--- config.mk ---
export PLATFORM = asap7
export DESIGN_NAME = sum_accumulator
export DESIGN_NICKNAME = d
export VERILOG_FILES = /design/src/rtl/sum_accumulator.sv
export SDC_FILE = /design/constraint.sdc
export NUM_CORES = 1
export LEC_CHECK = 0
export BUFFER_PORTS_ARGS = -buffer_cell BUFx2_ASAP7_75t_R
export CAP_MARGIN = 20
export CORE_MARGIN = 1
export CORE_UTILIZATION = 40
export CORNER = TC
export DETAILED_ROUTE_END_ITERATION = 6
export GPL_ROUTABILITY_DRIVEN = 0
export PLACE_DENSITY = 0.6
export SETUP_SLACK_MARGIN = 30.0
export SLEW_MARGIN = 30
export SYNTH_ARGS = -nofsm -noshare
export SYNTH_HDL_FRONTEND = slang
export SYNTH_SLANG_ARGS = --single-unit
--- constraint.sdc ---
# times in ps, capacitances in fF
create_clock -name clk -period 550 [get_ports clk]
set_clock_uncertainty 20 [all_clocks]
set_input_delay 55 -clock clk [delete_from_list [all_inputs] [get_ports clk]]
set_output_delay 55 -clock clk [all_outputs]
set_load 0.5 [all_outputs]
--- src/rtl/sum_accumulator.sv ---
// sum_accumulator: sums a run of 4-bit beats into a 6-bit modulo-64 total.
// A run starts from IDLE on start, accepts beats over a valid/ready
// handshake until the latched length is reached, then pulses done once.
module sum_accumulator (
  input  logic       clk,
  input  logic       rst_n,
  input  logic       start,
  input  logic [3:0] length,
  input  logic [3:0] sum_in,
  input  logic       in_valid,
  output logic       in_ready,
  output logic [5:0] acc,
  output logic [4:0] count,
  output logic       busy,
  output logic       done,
  output logic       overflow
);

  typedef enum logic [1:0] {
    IDLE  = 2'd0,
    ACCUM = 2'd1,
    DONE  = 2'd2
  } state_t;

  state_t     state;
  state_t     state_next;
  logic [4:0] target;
  logic [6:0] sum_wide;
  logic [4:0] count_inc;
  logic       accept;
  logic       run_start;

  assign run_start = (state == IDLE) && start;
  assign accept    = (state == ACCUM) && in_valid;
  assign sum_wide  = {1'b0, acc} + {3'b000, sum_in};
  assign count_inc = count + 5'd1;

  // Output decode straight from the registered state.
  always_comb begin
    in_ready = 1'b0;
    busy     = 1'b0;
    done     = 1'b0;
    case (state)
      ACCUM: begin
        in_ready = 1'b1;
        busy     = 1'b1;
      end
      DONE: begin
        busy = 1'b1;
        done = 1'b1;
      end
      default: ;
    endcase
  end

  // Next-state logic: the last accepted beat moves straight to DONE.
  always_comb begin
    state_next = state;
    case (state)
      IDLE:    if (start) state_next = ACCUM;
      ACCUM:   if (accept && (count_inc == target)) state_next = DONE;
      DONE:    state_next = IDLE;
      default: state_next = IDLE;
    endcase
  end

  // State register with synchronous active-low reset.
  always_ff @(posedge clk) begin
    if (!rst_n) begin
      state <= IDLE;
    end else begin
      state <= state_next;
    end
  end

  // Datapath: clear on run start, accumulate on accepted beats, hold otherwise.
  always_ff @(posedge clk) begin
    if (!rst_n) begin
      target   <= '0;
      acc      <= '0;
      count    <= '0;
      overflow <= 1'b0;
    end else if (run_start) begin
      target   <= (length == 4'd0) ? 5'd16 : {1'b0, length};
      acc      <= '0;
      count    <= '0;
      overflow <= 1'b0;
    end else if (accept) begin
      acc   <= sum_wide[5:0];
      count <= count_inc;
      if (sum_wide[6]) overflow <= 1'b1;
    end
  end

endmodule

--- asap7_excerpts/config.mk ---
# Some lines of asap7/config.mk
# The design's config.mk overrides what is set with ?=.
export DONT_USE_CELLS          = *x1p*_ASAP7* *xp*_ASAP7*
export DONT_USE_CELLS          += SDF* ICG*
export IO_PLACER_H             ?= M4
export IO_PLACER_V             ?= M5
export PLACE_DENSITY ?= 0.60
export MIN_ROUTING_LAYER       ?= M2
export MIN_CLK_ROUTING_LAYER   ?= M4
export MAX_ROUTING_LAYER       ?= M7
--- asap7_excerpts/tech.lef ---
# Some lines of asap7/lef/asap7_tech_1x_201209.lef
LAYER M1
  TYPE ROUTING ;
  DIRECTION VERTICAL ;
  PITCH 0.036 ;
  WIDTH 0.018 ;
END M1
LAYER M2
  TYPE ROUTING ;
  DIRECTION HORIZONTAL ;
  WIDTH 0.018 ;
  PITCH 0.045 0.036 ;
END M2
LAYER M3
  TYPE ROUTING ;
  DIRECTION VERTICAL ;
  PITCH 0.036 ;
  WIDTH 0.018 ;
END M3
LAYER M4
  TYPE ROUTING ;
  DIRECTION HORIZONTAL ;
  PITCH 0.048 ;
  WIDTH 0.024 ;
END M4
LAYER M5
  TYPE ROUTING ;
  DIRECTION VERTICAL ;
  PITCH 0.048 ;
  WIDTH 0.024 ;
END M5
LAYER M6
  TYPE ROUTING ;
  DIRECTION HORIZONTAL ;
  PITCH 0.064 ;
  WIDTH 0.032 ;
END M6
LAYER M7
  TYPE ROUTING ;
  DIRECTION VERTICAL ;
  PITCH 0.064 ;
  WIDTH 0.032 ;
  TYPE ROUTING ;
  DIRECTION VERTICAL ;
END M7
# Some lines of asap7/lef/asap7sc7p5t_28_R_1x_220121a.lef
SITE asap7sc7p5t
  CLASS CORE ;
  SIZE 0.054 BY 0.270 ;
END asap7sc7p5t
--- asap7_excerpts/setRC.tcl ---
# Some lines of asap7/setRC.tcl
# Resistance in kohm and capacitance in fF, per um of wire. Final timing uses extracted values instead.
set_layer_rc -layer M2 -resistance 4.62311E-02 -capacitance 1.84542E-01
set_layer_rc -layer M3 -resistance 3.63251E-02 -capacitance 1.53955E-01
set_layer_rc -layer M4 -resistance 2.03083E-02 -capacitance 1.89434E-01
set_layer_rc -layer M5 -resistance 1.93005E-02 -capacitance 1.71593E-01
set_layer_rc -layer M6 -resistance 1.18619E-02 -capacitance 1.76146E-01
set_layer_rc -layer M7 -resistance 1.25311E-02 -capacitance 1.47030E-01
set_wire_rc -signal -resistance 3.23151E-02 -capacitance 1.73323E-01
set_wire_rc -clock -resistance 5.13971E-02 -capacitance 1.44549E-01
--- asap7_excerpts/cells.lib ---
/* An excerpt, not the whole library; the values are those that the flow read. Cells: for some kinds
   of gate, the type with the most instances after synthesis (run 1). It also covers part of the
   worst setup path after synthesis (run 1). Delay tables are given for some arcs of that path, cut
   to the rows and columns near its slews and loads. Where several tables fit an arc's edges, the
   slowest sets its delay; tables that set no delay on this path are left out. The other tables are
   samples, cut to their first index points. All files have the units and conditions of the first.
   Other cells, attributes and tables are omitted. */
/* asap7/lib/NLDM/asap7sc7p5t_INVBUF_RVT_TT_nldm_220122.lib.gz */
library (asap7sc7p5t_INVBUF_RVT_TT_nldm_211120) {
  delay_model : table_lookup;
  capacitive_load_unit (1,ff);
  leakage_power_unit : "1pW";
  time_unit : "1ps";
  voltage_unit : "1V";
  input_threshold_pct_fall : 50;
  input_threshold_pct_rise : 50;
  nom_temperature : 25;
  nom_voltage : 0.7;
  output_threshold_pct_fall : 50;
  output_threshold_pct_rise : 50;
  slew_lower_threshold_pct_fall : 10;
  slew_lower_threshold_pct_rise : 10;
  slew_upper_threshold_pct_fall : 90;
  slew_upper_threshold_pct_rise : 90;
  operating_conditions (PVT_0P7V_25C) {
    process : 1;
    temperature : 25;
    voltage : 0.7;
  }
  lu_table_template (delay_template_7x7_x1) {
    variable_1 : input_net_transition;
    variable_2 : total_output_net_capacitance;
  }
  cell (INVx1_ASAP7_75t_R) {
    area : 0.04374;
    leakage_power () {
      value : 51.1588;
    }
    pin (Y) {
      direction : output;
      function : "!A";
      timing () {
        related_pin : "A";
        timing_sense : negative_unate;
        timing_type : combinational;
        cell_fall (delay_template_7x7_x1) {
          index_1 ("20, 40, 80");
          index_2 ("0.72, 1.44, 2.88");
          values ( \
            "10.1061, 13.3743, 18.4017", \
            "13.269, 17.8226, 24.5832", \
            "17.3575, 23.7179, 33.1966" \
          );
        }
      }
    }
    pin (A) {
      direction : input;
      capacitance : 0.619928;
      rise_capacitance : 0.619928;
      fall_capacitance : 0.619647;
    }
  }
}
/* asap7/lib/NLDM/asap7sc7p5t_OA_RVT_TT_nldm_211120.lib.gz */
library (asap7sc7p5t_OA_RVT_TT_nldm_211120) {
  lu_table_template (delay_template_7x7_x1) {
    variable_1 : input_net_transition;
    variable_2 : total_output_net_capacitance;
  }
  power_lut_template (power_template_7x7_x1) {
    variable_1 : input_transition_time;
    variable_2 : total_output_net_capacitance;
  }
  cell (OA211x2_ASAP7_75t_R) {
    area : 0.11664;
    leakage_power () {
      value : 158.446;
    }
    pin (Y) {
      direction : output;
      function : "(A1 * B * C) + (A2 * B * C)";
      timing () {
        related_pin : "A2";
        timing_sense : positive_unate;
        timing_type : combinational;
        cell_fall (delay_template_7x7_x1) {
          index_1 ("5, 10, 20, 40");
          index_2 ("1.44, 2.88, 5.76");
          values ( \
            "31.5578, 35.5282, 41.8861", \
            "32.887, 36.8456, 43.1907", \
            "35.7935, 39.7477, 46.1009", \
            "42.454, 46.3592, 52.7151" \
          );
        }
      }
      internal_power () {
        related_pin : "C";
        when : "(!A1 * A2 * B)";
        rise_power (power_template_7x7_x1) {
          index_1 ("5, 10");
          index_2 ("1.44, 2.88");
          values ( \
            "0.182451, 0.188444", \
            "0.18054, 0.186668" \
          );
        }
      }
    }
    pin (A1) {
      direction : input;
      capacitance : 0.488092;
      rise_capacitance : 0.483123;
      fall_capacitance : 0.488092;
    }
    pin (A2) {
      direction : input;
      capacitance : 0.516908;
      rise_capacitance : 0.516651;
      fall_capacitance : 0.516908;
    }
    pin (B) {
      direction : input;
      capacitance : 0.393812;
      rise_capacitance : 0.393812;
      fall_capacitance : 0.387549;
    }
    pin (C) {
      direction : input;
      capacitance : 0.404454;
      rise_capacitance : 0.404454;
      fall_capacitance : 0.395856;
    }
  }
}
/* asap7/lib/NLDM/asap7sc7p5t_SEQ_RVT_TT_nldm_220123.lib */
library (asap7sc7p5t_SEQ_RVT_TT_nldm_220123) {
  lu_table_template (delay_template_7x7) {
    variable_1 : input_net_transition;
    variable_2 : total_output_net_capacitance;
  }
  power_lut_template (passive_power_template_7x1) {
    variable_1 : input_transition_time;
  }
  cell (DFFHQNx1_ASAP7_75t_R) {
    area : 0.2916;
    leakage_power () {
      value : 229.737;
    }
    pin (QN) {
      direction : output;
      function : "IQN";
      timing () {
        related_pin : "CLK";
        timing_sense : non_unate;
        timing_type : rising_edge;
        cell_rise (delay_template_7x7) {
          index_1 ("5, 10");
          index_2 ("0.72, 1.44");
          values ( \
            "46.8856, 51.7585", \
            "48.6113, 53.4897" \
          );
        }
      }
    }
    pin (CLK) {
      direction : input;
      capacitance : 0.474736;
      rise_capacitance : 0.474467;
      fall_capacitance : 0.474736;
      internal_power () {
        when : "(!D * !QN)";
        fall_power (passive_power_template_7x1) {
          index_1 ("5, 10");
          values ( \
            "0.573837, 0.570405" \
          );
        }
      }
    }
    pin (D) {
      direction : input;
      capacitance : 0.558822;
      rise_capacitance : 0.558822;
      fall_capacitance : 0.555706;
    }
    ff (IQN,IQNN) {
      clocked_on : "CLK";
      next_state : "!D";
    }
  }
}
/* asap7/lib/NLDM/asap7sc7p5t_SIMPLE_RVT_TT_nldm_211120.lib.gz */
library (asap7sc7p5t_SIMPLE_RVT_TT_nldm_211120) {
  lu_table_template (delay_template_7x7_x1) {
    variable_1 : input_net_transition;
    variable_2 : total_output_net_capacitance;
  }
  cell (AND2x2_ASAP7_75t_R) {
    area : 0.08748;
    pin (Y) {
      direction : output;
      function : "(A * B)";
      timing () {
        related_pin : "A";
        timing_sense : positive_unate;
        timing_type : combinational;
        cell_fall (delay_template_7x7_x1) {
          index_1 ("10, 20");
          index_2 ("1.44, 2.88");
          values ( \
            "21.725, 24.9537", \
            "25.4196, 28.5315" \
          );
        }
      }
    }
    pin (A) {
      direction : input;
      capacitance : 0.483326;
      rise_capacitance : 0.483326;
      fall_capacitance : 0.470103;
    }
    pin (B) {
      direction : input;
      capacitance : 0.526322;
      rise_capacitance : 0.526025;
      fall_capacitance : 0.526322;
    }
  }
  cell (FAx1_ASAP7_75t_R) {
    area : 0.20412;
    pin (CON) {
      direction : output;
      function : "(!A * !B) + (!A * !CI) + (!B * !CI)";
      timing () {
        related_pin : "CI";
        timing_sense : negative_unate;
        timing_type : combinational;
        when : "(!A * B)";
        cell_rise (delay_template_7x7_x1) {
          index_1 ("5, 10, 20");
          index_2 ("0.72, 1.44, 2.88");
          values ( \
            "18.5292, 24.3588, 35.7799", \
            "20.0723, 25.8776, 37.3081", \
            "23.0903, 28.9828, 40.3977" \
          );
        }
      }
    }
    pin (SN) {
      direction : output;
      function : "(A * B * !CI) + (A * !B * CI) + (!A * B * CI) + (!A * !B * !CI)";
    }
    pin (A) {
      direction : input;
      capacitance : 1.82696;
      rise_capacitance : 1.82329;
      fall_capacitance : 1.82696;
    }
    pin (B) {
      direction : input;
      capacitance : 1.99671;
      rise_capacitance : 1.99586;
      fall_capacitance : 1.99671;
    }
    pin (CI) {
      direction : input;
      capacitance : 1.49446;
      rise_capacitance : 1.4923;
      fall_capacitance : 1.49446;
    }
  }
  cell (XNOR2x1_ASAP7_75t_R) {
    area : 0.17496;
    pin (Y) {
      direction : output;
      function : "(A * B) + (!A * !B)";
      timing () {
        related_pin : "B";
        timing_sense : negative_unate;
        timing_type : combinational;
        when : "!A";
        cell_rise (delay_template_7x7_x1) {
          index_1 ("10, 20, 40");
          index_2 ("0.72, 1.44, 2.88");
          values ( \
            "11.5028, 14.4283, 20.1253", \
            "13.9732, 17.0987, 22.7931", \
            "17.5456, 21.2578, 27.8276" \
          );
        }
      }
    }
    pin (A) {
      direction : input;
      capacitance : 1.51956;
      rise_capacitance : 1.48636;
      fall_capacitance : 1.51956;
    }
    pin (B) {
      direction : input;
      capacitance : 1.51635;
      rise_capacitance : 1.50544;
      fall_capacitance : 1.51635;
    }
  }
}
[The excerpt's cells in the synthesized netlist (run 1)]
Cells by type
  INVx1: number 20, area 0.875 µm²
  DFFHQNx1: number 19, area 5.540 µm²
  OA211x2: number 10, area 1.166 µm²
  AND2x2: number 9, area 0.787 µm²
  XNOR2x1: number 8, area 1.400 µm²
  FAx1: number 2, area 0.408 µm²
  other types (17): number 49, area 4.913 µm²
  all cells: number 117, area 15.090 µm²

[Cell delays on the worst setup path before layout (run 1)]
OpenSTA, ideal clock, no wires.
Launch
  kind: reg2reg
  clock arrival at the launching flip-flop: 0.0 ps
Arc by arc
  DFFHQNx1: pins CLK->QN, edge in and out rise->rise, slew at the input 0.0 ps, load 1.21 fF, arc delay 48.5 ps
  INVx1: pins A->Y, edge in and out rise->fall, slew at the input 22.6 ps, load 1.54 fF, arc delay 14.3 ps
  AND2x2: pins A->Y, edge in and out fall->fall, slew at the input 15.7 ps, load 1.49 fF, arc delay 24.0 ps
  FAx1: pins CI->CON, edge in and out fall->rise, slew at the input 10.2 ps, load 2.11 fF, arc delay 31.3 ps
  INVx1: pins A->Y, edge in and out rise->fall, slew at the input 56.7 ps, load 0.96 fF, arc delay 16.7 ps
  MAJx2: pins C->Y, edge in and out fall->fall, slew at the input 18.8 ps, load 1.03 fF, arc delay 30.3 ps
  OA211x2: pins A2->Y, edge in and out fall->fall, slew at the input 10.9 ps, load 2.09 fF, arc delay 34.9 ps
  XNOR2x1: pins B->Y, edge in and out fall->rise, slew at the input 17.8 ps, load 0.53 fF, arc delay 12.6 ps
  AND2x2: pins B->Y, edge in and out rise->rise, slew at the input 18.0 ps, load 0.56 fF, arc delay 21.3 ps
End of the path
  data arrival time: 233.9 ps
  data required time: 512.8 ps
  slack: 278.9 ps

==> flow_summary.toml, run 1 <==
[worst_hold_path]
min-delay-start = "rst_n"
holdCritPathClass = "in -> reg"
hold_depth = 2
holdPathEnd = "state[1]$_SDFFE_PN0P_"

[global_route]
grt_pass1_wl_um = 412
grt-ovfl-total = 0
grt_max_degree = 13
grt_pass1_vias = 1008
grt.total_usage = 0.0473

[yosys]
ys_warn_count = 1
synthFlopType = "DFFHQNx1"
synth_top_area_share = 0.367
yosysTopAreaCell = "DFFHQNx1"
syn_avg_cell_area_um2 = 0.129
synth-simple-area-share = 0.231
async_flop_share = 0
synthAdderAreaFrac = 0.0357
synth_area_leaders = "DFFHQNx1, XNOR2x1, OA211x2"
synth.distinct_cells = 23
synth_comb_area_leader = "simple AND/OR/NAND/NOR gates"
synth-seq-cells = 19
synth_xor_xnor_area_share = 0.146
netlist_area_um2 = 15.1
ys_seq_area_frac = 0.367
synth_compound_area_frac = 0.142
synth_cells = 117
syn_nets = 131

[routing]
routedWlPerCell_um = 1.26
via_per_inst = 5.26
ant_nets = 0
wl_um = 235
drt_iter0_drc = 13
drc = 0
firstDrtPassIters = 2
dr_total_vias = 983

[status]
status = "finished, final reports clean"

[flow_run]
maxCapViolCount = 0

[final_layout]
layout.cells.non_filler = 187
antenna_cells = 0
nNetsFinal = 158
syn2layout_area_growth_pct = 21.0
multi_input_area_um2 = 8.37
drive_gt1_frac = 0.462
fillCellCount = 211
seqCellArea_um2 = 5.54

[critical_path]
crit_arrival_ps = 298
reg2reg_from = "acc[0]$_SDFFE_PP0P_"
reg2regPathDepth = 8
required_ps = 568
cp_max_fo = 3
cp-end-kind = "flop"
path_class = "reg -> reg"
rr_endpoint = "acc[5]$_SDFFE_PP0P_"
rrSetupSlack_ps = 269
cp-start-kind = "flop"

[die]
io_pins = 27
dieArea_um2 = 66.3
rows = 22
design.core.area_um2 = 36.2
die_h_um = 8.14
initial_core_util = 0.416
die_x_um = 8.14

[sta]
fin_setup_tns_ps = 0
hold_viol = 0
setup_slack_ps = 269
min_period_over_period = 0.510
fin_hold_ws_ps = 10.8
min_period_ps = 281
slew_violations = 0
setup_viol = 0
slew_headroom = 0.730
fmax_mhz = 3560
rsz0062_at_grt = "no"
tightest_slew_ps = 86.5

[clock_tree]
cts_resized = 0
clockBufferDepth = 2
cts.htree.levels = 1
cts_hold_buf = 0
cts.sinks = 19
path_clk_slew_ps = 33
cts_root_buffer = "BUFx2"
cts_tree = "built"
clock_latency_ps = 45
cts_buffers = 3
cts_setup_buffers = 0

[placement]
dp_cells = 183
port_buffers = 26
post-place-ws_ps = 264
place_hpwl_um = 191

[pwr]
power_density_nw_per_um2 = 4230
p_leak_nw = 16.3
vdd_ir_drop_max_mv = 1.08
## where the power goes
group	total (mW)	switching [mW]	internal (mW)
sequential	0.0440	0.00149	0.0425
clock	0.0197	0.0123	0.00744
combinational	0.0136	0.00609	0.00745
## per-layer routing
metal	vias to the layer above	GRT usage	wire length, um
M1	412	-	-
M2	511	0.102	98
M3	45	0.0911	107
M4	15	0.0198	18
M5	0	0.0195	11
M6	0	0	0
M7	-	0	0
## sequential cells by signal, summed over array words and instances, names as in the netlist
register  flops
overflow      1
acc           6
state         2
count         5
target        5
## critical path: stages, from the launching register on
cell and delay (ps):
DFFHQNx1 60, INVx1 16, AND2x2 25, FAx1 33
INVx1 18, MAJx2 31, OA211x2 36, XNOR2x1 13
AND2x2 22
## cells by family after synthesis
family	Yosys count
flops	19
xor+xnor	13
buf+inv	24
compound gates	19
simple gates	39
fa+ha+maj	3
## cell usage after synthesis (2+ instances only)
cell,instances
AND2x2,9
AND3x1,6
AO21x1,3
BUFx2,3
DFFHQNx1,19
FAx1,2
INVx1,20
NAND2x1,8
OA211x2,10
OA21x2,3
OAI21x1,2
OR2x2,6
OR3x1,5
OR4x1,2
XNOR2x1,8
XNOR2x2,4
## final cells by class
class                   instances  area share
inverters                      20      0.0479
well taps                      44      0.0703
flip-flops and latches         19       0.304
clock buffers                   4      0.0160
multi-input cells              74       0.458
repair buffers                 26       0.104
## how the worst max path moves through the flow
stage | startpoint | slack, ps | to
global route | acc[0]$_SDFFE_PP0P_ | 262 | acc[5]$_SDFFE_PP0P_
finish | acc[0]$_SDFFE_PP0P_ | 269 | acc[5]$_SDFFE_PP0P_
floorplan | acc[0]$_SDFFE_PP0P_ | 279 | acc[5]$_SDFFE_PP0P_
detailed placement | sum_in[0] | 264 | acc[5]$_SDFFE_PP0P_
global placement | sum_in[0] | 267 | acc[5]$_SDFFE_PP0P_
CTS | acc[0]$_SDFFE_PP0P_ | 269 | acc[5]$_SDFFE_PP0P_
## placed cells by master, fill, tap and decap left out, drive strengths merged, types with 3 or more instances in the layout
cell type	n
AND2	9
NAND2	8
OR2	6
XNOR2	12
OA211	10
BUF	30
OA21	3
INV	20
AND3	7
OR3	6
AO21	3
DFFHQN	19
## through the flow
step           instance area (um^2)   util  power [mW]
6_report                       18.3  0.504      0.0773
5_1_grt                        18.3  0.504      0.0795
4_1_cts                        18.3  0.504      0.0779
3_5_place_dp                   18.0  0.496      0.0595
3_3_place_gp                   18.0  0.496      0.0593
2_1_floorplan                  15.1      -      0.0562
No activity file was read; power rests on OpenSTA's default activity.
==> run 2, diff against run 1 <==
--- a/config.mk
+++ b/config.mk
@@ -5,6 +5,7 @@
 export SDC_FILE = /design/constraint.sdc
 export NUM_CORES = 1
 export LEC_CHECK = 0
+export ABC_AREA = 1
 export BUFFER_PORTS_ARGS = -buffer_cell BUFx2_ASAP7_75t_R
 export CAP_MARGIN = 20
 export CORE_MARGIN = 1
@@ -12,7 +13,7 @@
 export CORNER = TC
 export DETAILED_ROUTE_END_ITERATION = 6
 export GPL_ROUTABILITY_DRIVEN = 0
-export PLACE_DENSITY = 0.6
+export PLACE_DENSITY = 0.59
 export SETUP_SLACK_MARGIN = 30.0
 export SLEW_MARGIN = 30
 export SYNTH_ARGS = -nofsm -noshare
==> constraint.sdc (replaced) <==
# times in ps, capacitances in fF
create_clock -name clk -period 260 [get_ports clk]
set_clock_uncertainty 20 [all_clocks]
set_input_delay 26 -clock clk [delete_from_list [all_inputs] [get_ports clk]]
set_output_delay 26 -clock clk [all_outputs]
set_load 0.5 [all_outputs]
==> flow_summary.toml, run 2 <==
[status]
status = "finished, violations left"
violations = "negative setup slack"

[yosys]
yosysMostFrequentCell = "INVx1"
async_flop_share = 0
yosysTopAreaCell = "DFFHQNx1"
synth_area_leaders = "DFFHQNx1, INVx1, NAND2x1"
synth-seq-cells = 19
synth_common_cells = "INVx1, DFFHQNx1, NAND2x1, NOR2x1, AOI21x1"
ys_seq_area_frac = 0.316
synth_top_area_share = 0.316
synthFlopType = "DFFHQNx1"
netlist_area_um2 = 17.6
synth.distinct_cells = 32
syn_nets = 152
ys_warn_count = 1
synth_cells = 138
syn_avg_cell_area_um2 = 0.127

[critical_path]
crit_start = "acc[0]$_SDFFE_PP0P_"
crit_family = "adder cells"
cp_max_fo = 3
cp-start-kind = "flop"
path_buf_inv = 1
crit_arrival_ps = 293
cp_slowest_cell = "DFFHQNx1"
path_class = "reg -> reg"
required_ps = 280
cpMostUsedCell = "FAx1"
reg2reg_from = "acc[0]$_SDFFE_PP0P_"
crit_chain = "NOR2x1 > FAx1 > FAx1 > XOR2x2 > INVx1 > OR3x1 > AND3x1"
crit_path_max_incr_delay_ps = 63
cp-end-kind = "flop"

[final_layout]
syn2layout_area_growth_pct = 31.9
largest_register_ffs = 6
final_common_cell = "BUFx2"
fin_area_um2 = 23.2
antenna_cells = 0
drive_gt1_frac = 0.484
layout_common_cells = "BUFx2, INVx1, DFFHQNx1, BUFx3, NAND2x1"
layout.cells.non_filler = 236
nNetsFinal = 203
largest_register = "acc"
reg_top3 = "acc (6), count (5), target (5)"

[clock_tree]
cts_tree = "built"
clock_latency_ps = 47
cts_root_buffer = "BUFx2"
path_clk_slew_ps = 36
cts_buffers = 3
clockBufferDepth = 2
cts.htree.levels = 1
cts.sinks = 19

[sta]
slew_headroom = 0.762
slew_violations = 0
min_period_over_period = 1.05
fmax_mhz = 3650
fin_setup_tns_ps = -28.8
rsz0062_at_grt = "yes"
hold_viol = 0
setup_viol = 5
min_period_ps = 274
setup_slack_ps = -13.9
tightest_slew_ps = 76.3

[placement]
port_buffers = 26
place_hpwl_um = 256
place_area_um2 = 21.3
post-place-ws_ps = -16.7
dp_cells = 219

[pwr]
p_clk_frac = 0.267
power_density_nw_per_um2 = 9030
power_frac_seq = 0.463
power.combinational.fraction = 0.270
switching_share = 0.289
internal-power_mw = 0.149
p_switching_mw = 0.0604
vdd_ir_drop_max_mv = 1.79
p_leak_nw = 21.7

[die]
initial_core_util = 0.411
die_x_um = 8.62
design.core.area_um2 = 42.7
rows = 24
die_h_um = 8.62
io_pins = 27
dieArea_um2 = 74.4

[routing]
wl_m4_um = 22
wl_m2_um = 123
routedWlPerCell_um = 1.32
drt_iter0_drc = 15
top_layer = "M5"
firstDrtPassIters = 2
wl_um = 312
via_per_inst = 5.31
route.m3.wl_um = 152
dr_total_vias = 1254
drc = 0
ant_nets = 0

[worst_hold_path]
min-delay-start = "length[3]"
holdCritPathClass = "in -> reg"

[global_route]
grt_pass1_vias = 1298
grt_max_degree = 12
grt_pass1_wl_um = 535
grt-ovfl-total = 0
grt.total_usage = 0.0555

[flow_run]
maxCapViolCount = 0
==> run 2: cell types whose count changed in the layout (fill, tap and decap cells not counted), sizes merged, moves of 6 or more <==
cell   change
XNOR2     -10
AOI21      +8
AND2       -6
NOR2      +11
INV        +9
NAND2      +6
BUF       +25
==> run 2: power groups by stage <==
stage	combinational, mW	sequential, mW	clock (mW)
finish	0.0566	0.0967	0.0559
global route	0.0594	0.0970	0.0590
global placement	0.0499	0.101	0
CTS	0.0555	0.0967	0.0566
floorplan	0.0383	0.0994	0
detailed placement	0.0502	0.101	0
==> run 2: timing repair <==
| item | 4_1_cts | 5_1_grt |
|---|---|---|
| setup buffers | 4 | 0 |
| hold endpoints to repair | 8 | 0 |
| gates resized for setup | 8 | 7 |
| cloned | 0 | 0 |
| pin swaps | 5 | 11 |
| hold buffers | 9 | 0 |
| setup endpoints to repair | 19 | 15 |
==> run 2: cells by family after synthesis <==
kind of cell	count (synthesis)	share of synthesized area
simple gates	43	0.272
compound gates	37	0.245
buf+inv	34	0.116
flops	19	0.316
xor+xnor	3	0.0274
fa+ha+maj	2	0.0233
==> run 2: routing by layer <==
| layer | track usage | vias up |
|---|---|---|
| M7 | 0 | - |
| M6 | 0 | 0 |
| M5 | 0.0205 | 0 |
| M4 | 0.0201 | 19 |
| M3 | 0.117 | 64 |
| M2 | 0.111 | 634 |
| M1 | - | 537 |
==> run 2: final cells by class <==
type | count | area [um^2]
clock buffers | 4 | 0.423
fillers | 242 | 19.5
inverters | 29 | 1.46
multi-input cells | 85 | 10.1
flip-flops and latches | 19 | 5.55
well taps | 48 | 1.40
repair buffers | 51 | 4.17
==> run 2: final timing paths <==
| path | to | slack (ps) | cells past startpoint |
|---|---|---|---|
| max | acc[3]$_SDFFE_PP0P_ | -14 | 7 |
| min | target[4]$_SDFFE_PN0P_ | 2 | 5 |
| max reg2reg | acc[3]$_SDFFE_PP0P_ | -14 | 7 |
| min reg2reg | overflow$_SDFFE_PP0P_ | 34 | 1 |
==> run 2: worst register-to-register path, delay by kind of cell, from the launching register on <==
kind          cells  stage delay, ps
xor+xnor          1              37
simple gates      3              58
fa+ha+maj         2              78
buf+inv           1               9
flops             1              63
==> run 2: per-stage QoR <==
| step | total power, mW | util | hold slack (ps) |
|---|---|---|---|
| after floorplan | 0.138 | - | 13.1 |
| after global placement | 0.151 | 0.499 | 31.5 |
| after detailed placement | 0.151 | 0.499 | 31.3 |
| after CTS | 0.209 | 0.537 | 2.00 |
| after global routing | 0.215 | 0.542 | 3.60 |
| final | 0.209 | 0.542 | 2.01 |
